**src/rtl/mar_pkg.sv**
```systemverilog
// Shared types and default widths for the wide memory address register.
package mar_pkg;

    typedef enum logic {
        MAR_IDLE,
        MAR_LOADING
    } mar_state_t;

    localparam int MAR_ADDR_W = 16;
    localparam int MAR_BUS_W  = 8;

endpackage

```
**src/rtl/mar_wide.sv**
```systemverilog
// Memory address register assembled LSB-first from narrow bus beats.
// Optional auto-increment of the committed address is enabled by MAR_AUTOINC_EN.
module mar_wide
    import mar_pkg::*;
#(
    parameter int ADDR_W = MAR_ADDR_W,
    parameter int BUS_W  = MAR_BUS_W
) (
    input  logic              CLK,
    input  logic              CLR,
    input  logic [BUS_W-1:0]  W_bus,
    input  logic              Lm_bar,
    input  logic              INC,
    output logic [ADDR_W-1:0] ROM_address,
    output logic              busy,
    output logic              load_done
);

    localparam int NBEATS = ADDR_W / BUS_W;
    localparam int BEAT_W = (NBEATS > 1) ? $clog2(NBEATS) : 1;
    localparam logic [BEAT_W-1:0] LAST_BEAT = BEAT_W'(NBEATS - 1);

    generate
        if (ADDR_W % BUS_W != 0) begin : g_bad_width
            $error("mar_wide: ADDR_W must be an integer multiple of BUS_W");
        end
    endgenerate

    mar_state_t        state, state_next;
    logic [BEAT_W-1:0] beat, beat_next;
    logic [BEAT_W-1:0] capture_idx;
    logic [ADDR_W-1:0] staging, staging_next;
    logic [ADDR_W-1:0] assembled;
    logic              capture;
    logic              commit;

    // NOTE: sequential state is updated with non-blocking assignments so every
    // flop samples pre-edge values, independent of process ordering.
    always_ff @(posedge CLK) begin
        // NOTE: reset is synchronous; CLR is only seen on a rising edge.
        if (CLR) begin
            state <= MAR_IDLE;
        end else begin
            state <= state_next;
        end
    end

    // A sequence always starts at chunk 0 from IDLE, so a fresh load never
    // inherits bits from an earlier one.
    always_comb begin
        // NOTE: every output of this block gets a default first, so no path
        // leaves a signal unassigned and no latch is inferred.
        state_next   = state;
        beat_next    = beat;
        staging_next = staging;
        capture      = ~Lm_bar;
        capture_idx  = (state == MAR_IDLE) ? '0 : beat;
        assembled    = (state == MAR_IDLE) ? '0 : staging;
        assembled[int'(capture_idx) * BUS_W +: BUS_W] = W_bus;
        commit       = capture && (capture_idx == LAST_BEAT);

        case (state)
            MAR_IDLE: begin
                if (capture && !commit) begin
                    state_next   = MAR_LOADING;
                    beat_next    = BEAT_W'(1);
                    staging_next = assembled;
                end
            end
            MAR_LOADING: begin
                if (!capture || commit) begin
                    // Abort and commit both leave nothing staged.
                    state_next   = MAR_IDLE;
                    beat_next    = '0;
                    staging_next = '0;
                end else begin
                    beat_next    = beat + 1'b1;
                    staging_next = assembled;
                end
            end
            default: begin
                state_next   = MAR_IDLE;
                beat_next    = '0;
                staging_next = '0;
            end
        endcase
    end

    always_comb begin
        busy = (state == MAR_LOADING);
    end

    always_ff @(posedge CLK) begin
        if (CLR) begin
            beat        <= '0;
            staging     <= '0;
            ROM_address <= '0;
            load_done   <= 1'b0;
        end else begin
            beat      <= beat_next;
            staging   <= staging_next;
            load_done <= commit;
            if (commit) begin
                ROM_address <= assembled;
`ifdef MAR_AUTOINC_EN
            end else if (INC) begin
                ROM_address <= ROM_address + 1'b1;
`endif
            end
        end
    end

`ifndef MAR_AUTOINC_EN
    logic unused_inc;
    assign unused_inc = INC;
`endif

endmodule

```
**config.mk**
```make
export PLATFORM = asap7
export DESIGN_NAME = mar_wide
export DESIGN_NICKNAME = d
export VERILOG_FILES = /design/src/rtl/mar_pkg.sv /design/src/rtl/mar_wide.sv
export SDC_FILE = /design/constraint.sdc
export NUM_CORES = 1
export LEC_CHECK = 0
export CAP_MARGIN = 40
export CORE_MARGIN = 2
export CORE_UTILIZATION = 60
export CORNER = BC
export CTS_CLUSTER_DIAMETER = 25
export DETAILED_ROUTE_END_ITERATION = 8
export DONT_BUFFER_PORTS = 1
export PLACE_DENSITY = 0.78
export REMOVE_ABC_BUFFERS = 1
export SYNTH_ARGS = -nofsm -noshare
export SYNTH_HDL_FRONTEND = slang
export SYNTH_SLANG_ARGS = --single-unit
```
**constraint.sdc**
```tcl
# times in ps, capacitances in fF
create_clock -name CLK -period 195 [get_ports CLK]
set_input_delay 9.75 -clock CLK [delete_from_list [all_inputs] [get_ports CLK]]
set_output_delay 9.75 -clock CLK [all_outputs]
set_load 2 [all_outputs]
```
==> results of run 1 <==
## stage by stage
stage / total power, mW / instance area, µm² / cells / util [%]
after floorplan: 0.264 / 16.2 / 121 / -
after global placement: 0.268 / 17.4 / 160 / 64.6
after detailed placement: 0.269 / 17.4 / 160 / 64.6
after global routing: 0.447 / 20.5 / 198 / 76.3
final: 0.439 / 20.5 / 198 / 76.3
after CTS: 0.438 / 20.5 / 198 / 76.3
## where the power goes
group | switching, mW | total [mW] | internal [mW]
combinational | 0.0277 | 0.0531 | 0.0254
clock | 0.0686 | 0.158 | 0.0898
sequential | 0.00741 | 0.227 | 0.220
total | 0.104 | 0.439 | 0.335
## worst min-delay path, stage by stage
cell and delay [ps]:
BUFx2 19, NOR2x1 8, AO21x2 16
## cell type report
class | instances | area share (%)
Tap cell | 38 | 5.41
Sequential cell | 27 | 38.4
Clock buffer | 4 | 3.20
Timing Repair Buffer | 35 | 12.5
Multi-Input combinational cell | 72 | 35.6
Inverter | 22 | 4.91
## synth_stat cells
cell type   n
OAI21x1     8
OA211x2     9
OR3x2       1
AO21x2      4
AND2x2      2
AO32x1      8
AND3x1      9
DFFHQNx1   27
NAND2x1    16
OR2x6       1
NOR2x2      1
BUFx3       1
AO21x1      4
INVx1      21
NOR2x1      8
INVx4       1
BUFx6f      3
BUFx2       3
OR3x4       1
## logic make-up after synthesis
kind of cell,synth area share [%]
buffers and inverters,10.3
AND/OR/NAND/NOR,21.4
flip-flops,46.6
AO/OA/AOI/OAI,21.7
## state kept, by name, indices dropped and copies added (netlist names)
register     count
ROM_address     16
staging          8
beat             1
busy             1
load_done        1
## worst max path at each step
stage / from / endpoint / cells past startpoint
2_1_floorplan: beat / ROM_address[10] / 4
3_3_place_gp: beat / ROM_address[8] / 4
3_5_place_dp: beat / ROM_address[8] / 4
4_1_cts: beat / ROM_address[15] / 5
5_1_grt: beat / ROM_address[15] / 5
6_report: busy / ROM_address[12] / 5
## routing by layer
layer,part of all wire [%],wire length [µm],vias up,track usage (%)
M1,-,-,487,-
M2,33,106,615,8.72
M5,4.9,16,0,1.31
M6,0,0,0,0
M3,53,173,51,10.1
M4,8.9,29,20,2.17
M7,0,0,-,0
==> results.py, run 1 <==
metrics = {
    "status": {
        "status": "complete, no violations",
    },
    "flow_run": {
        "cap_violations": 0,
    },
    "setup_path": {
        "crit_fanout": 24,
        "arrival_ps": 198,
        "rr_endpoint": "ROM_address[12]",
        "ff2ff_path_depth": 5,
        "critPathBufInv": 1,
        "path_class": "register to register",
        "critPathSlowestCell": "DFFHQNx1",
        "critPathCaptureType": "register",
        "crit_family": "simple AND/OR/NAND/NOR gates",
        "critPathLaunchType": "register",
        "crit_chain": "OR2x6 > NOR2x2 > AND3x1 > AO21x1 > BUFx2",
        "critPathMaxStageDelay_ps": 50,
        "regToRegSetupSlack_ps": 29,
        "r2r_start": "busy",
        "critPathRequiredTime_ps": 227,
    },
    "placed_design": {
        "port_buffers": 0,
        "hpwl_um": 211,
        "pre_cts_slack_ps": 43.3,
        "place_congestion": 0.501,
    },
    "timing": {
        "min_period_over_period_pct": 85.0,
        "period_needed_ps": 166,
        "skew_ps": 3.81,
        "fin_setup_tns_ps": 0,
        "hold_viol": 0,
        "setup_slack_ps": 29.2,
        "rsz0062_at_grt": "no",
        "hold_ws_ps": 0.106,
        "fmax_mhz": 6030,
        "setup_violations": 0,
        "worst_slew_pin_slew_ps": 84.4,
        "maxSlewViolCount": 0,
        "relSlewSlack_pct": 73.6,
    },
    "synth": {
        "syn-instance-count": 128,
        "ys_seq_elements": 27,
        "ys.warnings.count": 1,
        "synth.area.top_cells": "DFFHQNx1 47%, NAND2x1 8.3%, OA211x2 6.2%",
        "netlist_area_um2": 16.9,
        "yosysTopAreaCellShare_pct": 46.6,
        "yosys.area.top_type": "DFFHQNx1",
        "synth.avg_cell_area_um2": 0.132,
        "synth_cell_types": 19,
        "yosysSeqAreaShare_pct": 46.6,
    },
    "routing": {
        "routedWlPerCell_um": 1.64,
        "drt_wl_total_um": 325,
        "vias": 1173,
        "drc": 0,
        "drtAntennaViolNets": 0,
        "first_pass_iters": 4,
        "drt-initial-drc-count": 30,
        "via_per_inst": 5.92,
    },
    "pwr": {
        "peakVddDrop_v": 0.0119,
        "p_leak_nw": 12.8,
        "p_per_area_nw_per_um2": 21400,
    },
    "clock_network": {
        "cts_max_path_buffers": 2,
        "htreeDepth": 1,
        "postCtsSetupBuffers": 0,
        "cts_made_buffers": 3,
        "clk_pin_slew_ps": 37,
        "cts_hold_buf": 34,
        "cts_tree": "done",
        "cts_resized": 0,
        "insertion_delay_ps": 39,
        "cts.sinks": 27,
        "cts-root-buf": "BUFx2",
    },
    "finish": {
        "multi_input_area_um2": 7.29,
        "seq_area_um2": 7.87,
        "layout_common_cells": "37 x BUFx2, 27 x DFFHQNx1, 21 x INVx1, 16 x NAND2x1",
        "area_delta_synth_final_pct": 21.2,
        "layout.nets": 173,
        "diodes": 0,
        "layout-drive-gt1-share_pct": 36.9,
        "final_common_cell": "BUFx2",
        "fill_cells": 145,
    },
    "worst_hold_path": {
        "min_path_type": "input port to register",
        "hold_path_end": "ROM_address[8]",
        "hold_start": "CLR",
        "hold-path-cell-count": 3,
    },
    "global_route": {
        "grt_pass1_wl_um": 533,
        "grt_max_degree": 25,
        "grt_usage_pct": 4.63,
        "grt_pass1_vias": 1213,
        "gr-total-overflow": 0,
    },
    "floorplan": {
        "core_um2": 26.9,
        "num_rows": 19,
        "die_w_um": 9.31,
        "die_y_um": 9.31,
        "io_pins": 30,
        "initial_core_util_pct": 62.9,
        "dieArea_um2": 86.7,
    },
}
Note: power is estimated with default switching activity, not from simulation.
==> inputs of run 2 (changes only) <==
==> constraint.sdc (replaced) <==
# times in ps, capacitances in fF
create_clock -name CLK -period 186 [get_ports CLK]
set_input_delay 9.3 -clock CLK [delete_from_list [all_inputs] [get_ports CLK]]
set_output_delay 9.3 -clock CLK [all_outputs]
set_load 2 [all_outputs]
==> run 2 against run 1 <==
  * First-iteration DRC count grew to 2.7 times the previous value
  * Clock-buffer cell count unchanged
  * Hold slack better by 3.0 ps
  * Wire length rose by 1.2%
  * Largest cell class unchanged
  * Combinational power grew 5.6%
  * Design area up 0.36%
  * Sequential power grew 5%
  * Clock power is 5% higher
  * Sequential share of layout area is 0.14 points lower
  * Worst setup slack got worse by 8.7 ps
  * Utilization grew 0.27 points
  * Sequential cell count stayed put
==> results.py, run 2 (same netlist as run 1, synthesis figures left out) <==
metrics = {
    "status": {
        "status": "complete, no violations",
    },
    "routing": {
        "first_pass_iters": 3,
        "highest_layer": "M5",
        "wl_m4_um": 30,
        "drtAntennaViolNets": 0,
        "wl_m2_um": 115,
        "vias": 1165,
        "drt-initial-drc-count": 81,
        "via_per_inst": 5.85,
        "wl_m3_um": 163,
        "routedWlPerCell_um": 1.65,
        "drc": 0,
        "drt_wl_total_um": 329,
    },
    "clock_network": {
        "htreeDepth": 1,
        "cts_max_path_buffers": 2,
        "cts_resized": 0,
        "cts.sinks": 27,
        "cts_made_buffers": 3,
        "clk_pin_slew_ps": 37,
        "cts_hold_buf": 34,
        "insertion_delay_ps": 38,
        "cts_tree": "done",
        "cts-root-buf": "BUFx2",
        "postCtsSetupBuffers": 0,
    },
    "setup_path": {
        "cp.depth": 5,
        "crit_chain": "OR2x6 > NOR2x2 > AND3x1 > AO21x1 > BUFx2",
        "critPathLaunchType": "register",
        "crit_family": "simple AND/OR/NAND/NOR gates",
        "crit_path_start": "beat",
        "critPathMaxStageDelay_ps": 50,
        "critPathSlowestCell": "DFFHQNx1",
        "critPathBufInv": 1,
        "crit_fanout": 24,
        "r2r_start": "beat",
        "arrival_ps": 198,
        "path_class": "register to register",
        "ff2ff_path_depth": 5,
        "critPathCaptureType": "register",
        "critPathRequiredTime_ps": 218,
    },
    "pwr": {
        "p_seq_share_pct": 51.7,
        "p_leak_nw": 12.8,
        "switchingPower_mw": 0.109,
        "p_per_area_nw_per_um2": 22400,
        "p_int_mw": 0.351,
        "peakVddDrop_v": 0.0129,
        "p_comb_share_pct": 12.2,
        "p_sw_share_pct": 23.6,
        "clockPowerShare_pct": 36.1,
    },
    "timing": {
        "hold_viol": 0,
        "skew_ps": 2.48,
        "fin_setup_tns_ps": 0,
        "setup_violations": 0,
        "rsz0062_at_grt": "no",
        "relSlewSlack_pct": 74.7,
        "maxSlewViolCount": 0,
        "hold_ws_ps": 3.11,
        "min_period_over_period_pct": 89.0,
        "period_needed_ps": 166,
        "worst_slew_pin_slew_ps": 81.1,
        "fmax_mhz": 6040,
    },
    "finish": {
        "stdcell_area_um2": 20.6,
        "layout.nets": 174,
        "seq_area_um2": 7.87,
        "largest_register_ffs": 16,
        "fill_cells": 148,
        "area_delta_synth_final_pct": 21.6,
        "largest-register": "ROM_address",
        "layout_common_cells": "38 x BUFx2, 27 x DFFHQNx1, 21 x INVx1, 16 x NAND2x1",
        "diodes": 0,
        "top_regs": "ROM_address (16), staging (8)",
        "multi_input_area_um2": 7.29,
        "layout-drive-gt1-share_pct": 37.3,
        "final_common_cell": "BUFx2",
    },
    "placed_design": {
        "hpwl_um": 212,
        "place_area_um2": 17.4,
        "port_buffers": 0,
        "place_congestion": 0.501,
    },
    "floorplan": {
        "core_um2": 26.9,
        "num_rows": 19,
        "io_pins": 30,
        "die_y_um": 9.31,
        "die_w_um": 9.31,
        "dieArea_um2": 86.7,
        "initial_core_util_pct": 62.9,
    },
    "worst_hold_path": {
        "min_path_type": "input port to register",
        "hold-path-cell-count": 2,
        "hold_start": "Lm_bar",
    },
    "global_route": {
        "grt_pass1_wl_um": 533,
        "gr-total-overflow": 0,
        "grt_usage_pct": 4.71,
        "grt_pass1_vias": 1208,
        "grt_max_degree": 25,
    },
    "flow_run": {
        "cap_violations": 0,
    },
}
[run 2: cell count changes in the layout (fill, tap and decap cells not counted)]
cell / previous run / this run
BUFx2: 37 / 38
[run 2: cell type report]
cell class	instances	area share, %
Sequential cell	27	38.3
Multi-Input combinational cell	72	35.4
Timing Repair Buffer	36	12.8
Tap cell	38	5.39
Inverter	22	4.89
Clock buffer	4	3.19
[run 2: final timing paths]
kind              slack (ps)              end
hold / removal             3  ROM_address[10]
hold reg to reg           54   ROM_address[9]
setup / recovery          20  ROM_address[12]
setup reg to reg          20  ROM_address[12]
[run 2: routing by layer]
layer	vias to the layer above	GRT usage [%]
M7	-	0
M3	52	9.70
M1	489	-
M6	0	0
M4	25	1.94
M5	0	2.20
M2	599	9.04
[run 2: power groups by stage]
stage | clock, mW | sequential (mW) | combinational (mW)
4_1_cts | 0.165 | 0.238 | 0.0556
5_1_grt | 0.172 | 0.239 | 0.0591
6_report | 0.166 | 0.238 | 0.0561
2_1_floorplan | 0 | 0.245 | 0.0316
3_5_place_dp | 0 | 0.246 | 0.0357
3_3_place_gp | 0 | 0.246 | 0.0352
[run 2: stage by stage]
step,worst slack [ps],cells,power [mW],util [%]
detailed placement,35.0,160,0.282,64.6
CTS,22.4,198,0.459,76.3
floorplan,42.6,121,0.277,-
finish,20.4,199,0.460,76.6
global route,15.9,199,0.470,76.6
global placement,35.4,160,0.281,64.6
==> inputs of run 3 (changes only) <==
--- a/config.mk
+++ b/config.mk
@@ -12,7 +12,7 @@
 export CTS_CLUSTER_DIAMETER = 25
 export DETAILED_ROUTE_END_ITERATION = 8
 export DONT_BUFFER_PORTS = 1
-export PLACE_DENSITY = 0.78
+export PLACE_DENSITY = 0.81
 export REMOVE_ABC_BUFFERS = 1
 export SYNTH_ARGS = -nofsm -noshare
 export SYNTH_HDL_FRONTEND = slang
==> run 3 against run 2 <==
  * Clock power shrank 45%
  * Hold slack lost 2.1 ps
  * First-iteration DRC count shrank 60%
  * Non-clock buffer count shrank 6
  * Critical endpoint is now ROM_address[15]
==> results.py, run 3 (same netlist as run 1, synthesis figures left out) <==
metrics = {
    "finish": {
        "fill_cells": 147,
        "layout_common_cells": "33 x BUFx2, 27 x DFFHQNx1, 21 x INVx1, 16 x NAND2x1",
        "largest-register": "ROM_address",
        "final_common_cell": "BUFx2",
        "layout.nets": 168,
        "stdcell_count": 193,
        "layout-drive-gt1-share_pct": 34.8,
        "top_regs": "ROM_address (16), staging (8)",
        "diodes": 0,
        "area_delta_synth_final_pct": 16.9,
        "largest_register_ffs": 16,
        "stdcell_area_um2": 19.8,
    },
    "timing": {
        "setup_slack_ps": 28.0,
        "min_period_over_period_pct": 84.9,
        "setup_violations": 0,
        "fin_setup_tns_ps": 0,
        "hold_viol": 0,
        "period_needed_ps": 158,
        "maxSlewViolCount": 0,
        "hold_ws_ps": 1.05,
        "rsz0062_at_grt": "no",
        "worst_slew_pin_slew_ps": 74.6,
        "fmax_mhz": 6330,
        "relSlewSlack_pct": 76.7,
        "skew_ps": 2.85,
    },
    "pwr": {
        "p_leak_nw": 12.0,
        "p_sw_share_pct": 25.7,
        "clockPowerShare_pct": 23.8,
        "peakVddDrop_v": 0.00917,
        "switchingPower_mw": 0.0985,
        "p_per_area_nw_per_um2": 19400,
        "p_seq_share_pct": 62.0,
        "p_int_mw": 0.285,
        "p_comb_share_pct": 14.2,
    },
    "global_route": {
        "grt_usage_pct": 4.30,
        "grt_pass1_wl_um": 496,
        "gr-total-overflow": 0,
        "grt_pass1_vias": 1082,
        "grt_max_degree": 25,
    },
    "setup_path": {
        "critPathSlowestCell": "DFFHQNx1",
        "crit_chain": "OR2x6 > NOR2x2 > AND3x1 > AO21x1 > BUFx2",
        "critPathLaunchType": "register",
        "rr_endpoint": "ROM_address[15]",
        "arrival_ps": 190,
        "path_class": "register to register",
        "ff2ff_path_depth": 5,
        "regToRegSetupSlack_ps": 28,
        "crit_family": "simple AND/OR/NAND/NOR gates",
        "critPathBufInv": 1,
        "critPathCaptureType": "register",
        "critPathRequiredTime_ps": 218,
        "critPathMaxStageDelay_ps": 49,
        "crit_fanout": 24,
        "r2r_start": "beat",
    },
    "placed_design": {
        "placed_cells": 160,
        "port_buffers": 0,
        "pre_cts_slack_ps": 33.4,
        "place_area_um2": 17.4,
        "place_congestion": 0.502,
        "hpwl_um": 215,
    },
    "clock_network": {
        "insertion_delay_ps": 36,
        "cts_tree": "done",
        "clk_pin_slew_ps": 31,
        "cts_max_path_buffers": 2,
        "cts_resized": 0,
        "cts-root-buf": "BUFx2",
        "htreeDepth": 1,
        "cts.sinks": 27,
        "cts_made_buffers": 3,
        "postCtsSetupBuffers": 0,
    },
    "status": {
        "status": "complete, no violations",
    },
    "routing": {
        "wl_m2_um": 110,
        "drtAntennaViolNets": 0,
        "via_per_inst": 5.93,
        "first_pass_iters": 2,
        "wl_m3_um": 153,
        "wl_m4_um": 25,
        "drc": 0,
        "highest_layer": "M5",
        "vias": 1144,
        "routedWlPerCell_um": 1.61,
        "drt-initial-drc-count": 32,
        "drt_wl_total_um": 310,
    },
    "floorplan": {
        "die_y_um": 9.31,
        "core_um2": 26.9,
        "initial_core_util_pct": 62.9,
        "dieArea_um2": 86.7,
        "die_w_um": 9.31,
        "num_rows": 19,
        "io_pins": 30,
    },
    "worst_hold_path": {
        "hold-path-cell-count": 3,
        "min_path_type": "input port to register",
        "hold_path_end": "ROM_address[13]",
        "hold_start": "CLR",
    },
    "flow_run": {
        "cap_violations": 0,
    },
}
[run 3: worst register-to-register path, delay by kind of cell, from the launching register on]
kind,cells,stage delay [ps]
buffers and inverters,1,13
and+or+nand+nor,3,80
AOI/OAI and AO/OA,1,12
DFF,1,49
[run 3: metrics by stage]
step                utilization [%]  total power [mW]
CTS                            73.6             0.386
floorplan                         -             0.277
finish                         73.6             0.383
global route                   73.6             0.392
detailed placement             64.6             0.282
global placement               64.6             0.281
[run 3: power by group through the flow]
stage	sequential (mW)	combinational (mW)	clock [mW]
finish	0.238	0.0546	0.0912
global placement	0.246	0.0351	0
CTS	0.238	0.0547	0.0932
floorplan	0.245	0.0316	0
global route	0.238	0.0571	0.0969
detailed placement	0.246	0.0358	0
[run 3: routing by layer]
metal  track usage, %  up-vias
M7                  0        -
M6                  0        0
M5               2.01        0
M4               1.90       21
M3               8.93       50
M2               8.07      596
M1                  -      477
[run 3: timing repair]
| action | 4_1_cts | 5_1_grt |
|---|---|---|
| setup endpoints to repair | 0 | 0 |
| hold buffers | 29 | 0 |
| hold endpoints to repair | 19 | 0 |
[run 3: cell type report]
class | count | area, µm² | area share, %
Multi-Input combinational cell | 72 | 7.29 | 36.9
Timing Repair Buffer | 30 | 2.20 | 11.1
Clock buffer | 4 | 0.292 | 1.47
Tap cell | 38 | 1.11 | 5.60
Sequential cell | 27 | 7.87 | 39.8
Inverter | 22 | 1.01 | 5.09
[run 3: worst max path at each step]
stage          slack (ps)  cells after the start  from              end
2_1_floorplan          43                      4  beat  ROM_address[10]
3_3_place_gp           35                      4  beat  ROM_address[13]
3_5_place_dp           33                      4  beat  ROM_address[10]
4_1_cts                26                      5  beat  ROM_address[15]
5_1_grt                21                      5  beat  ROM_address[15]
6_report               28                      5  beat  ROM_address[15]
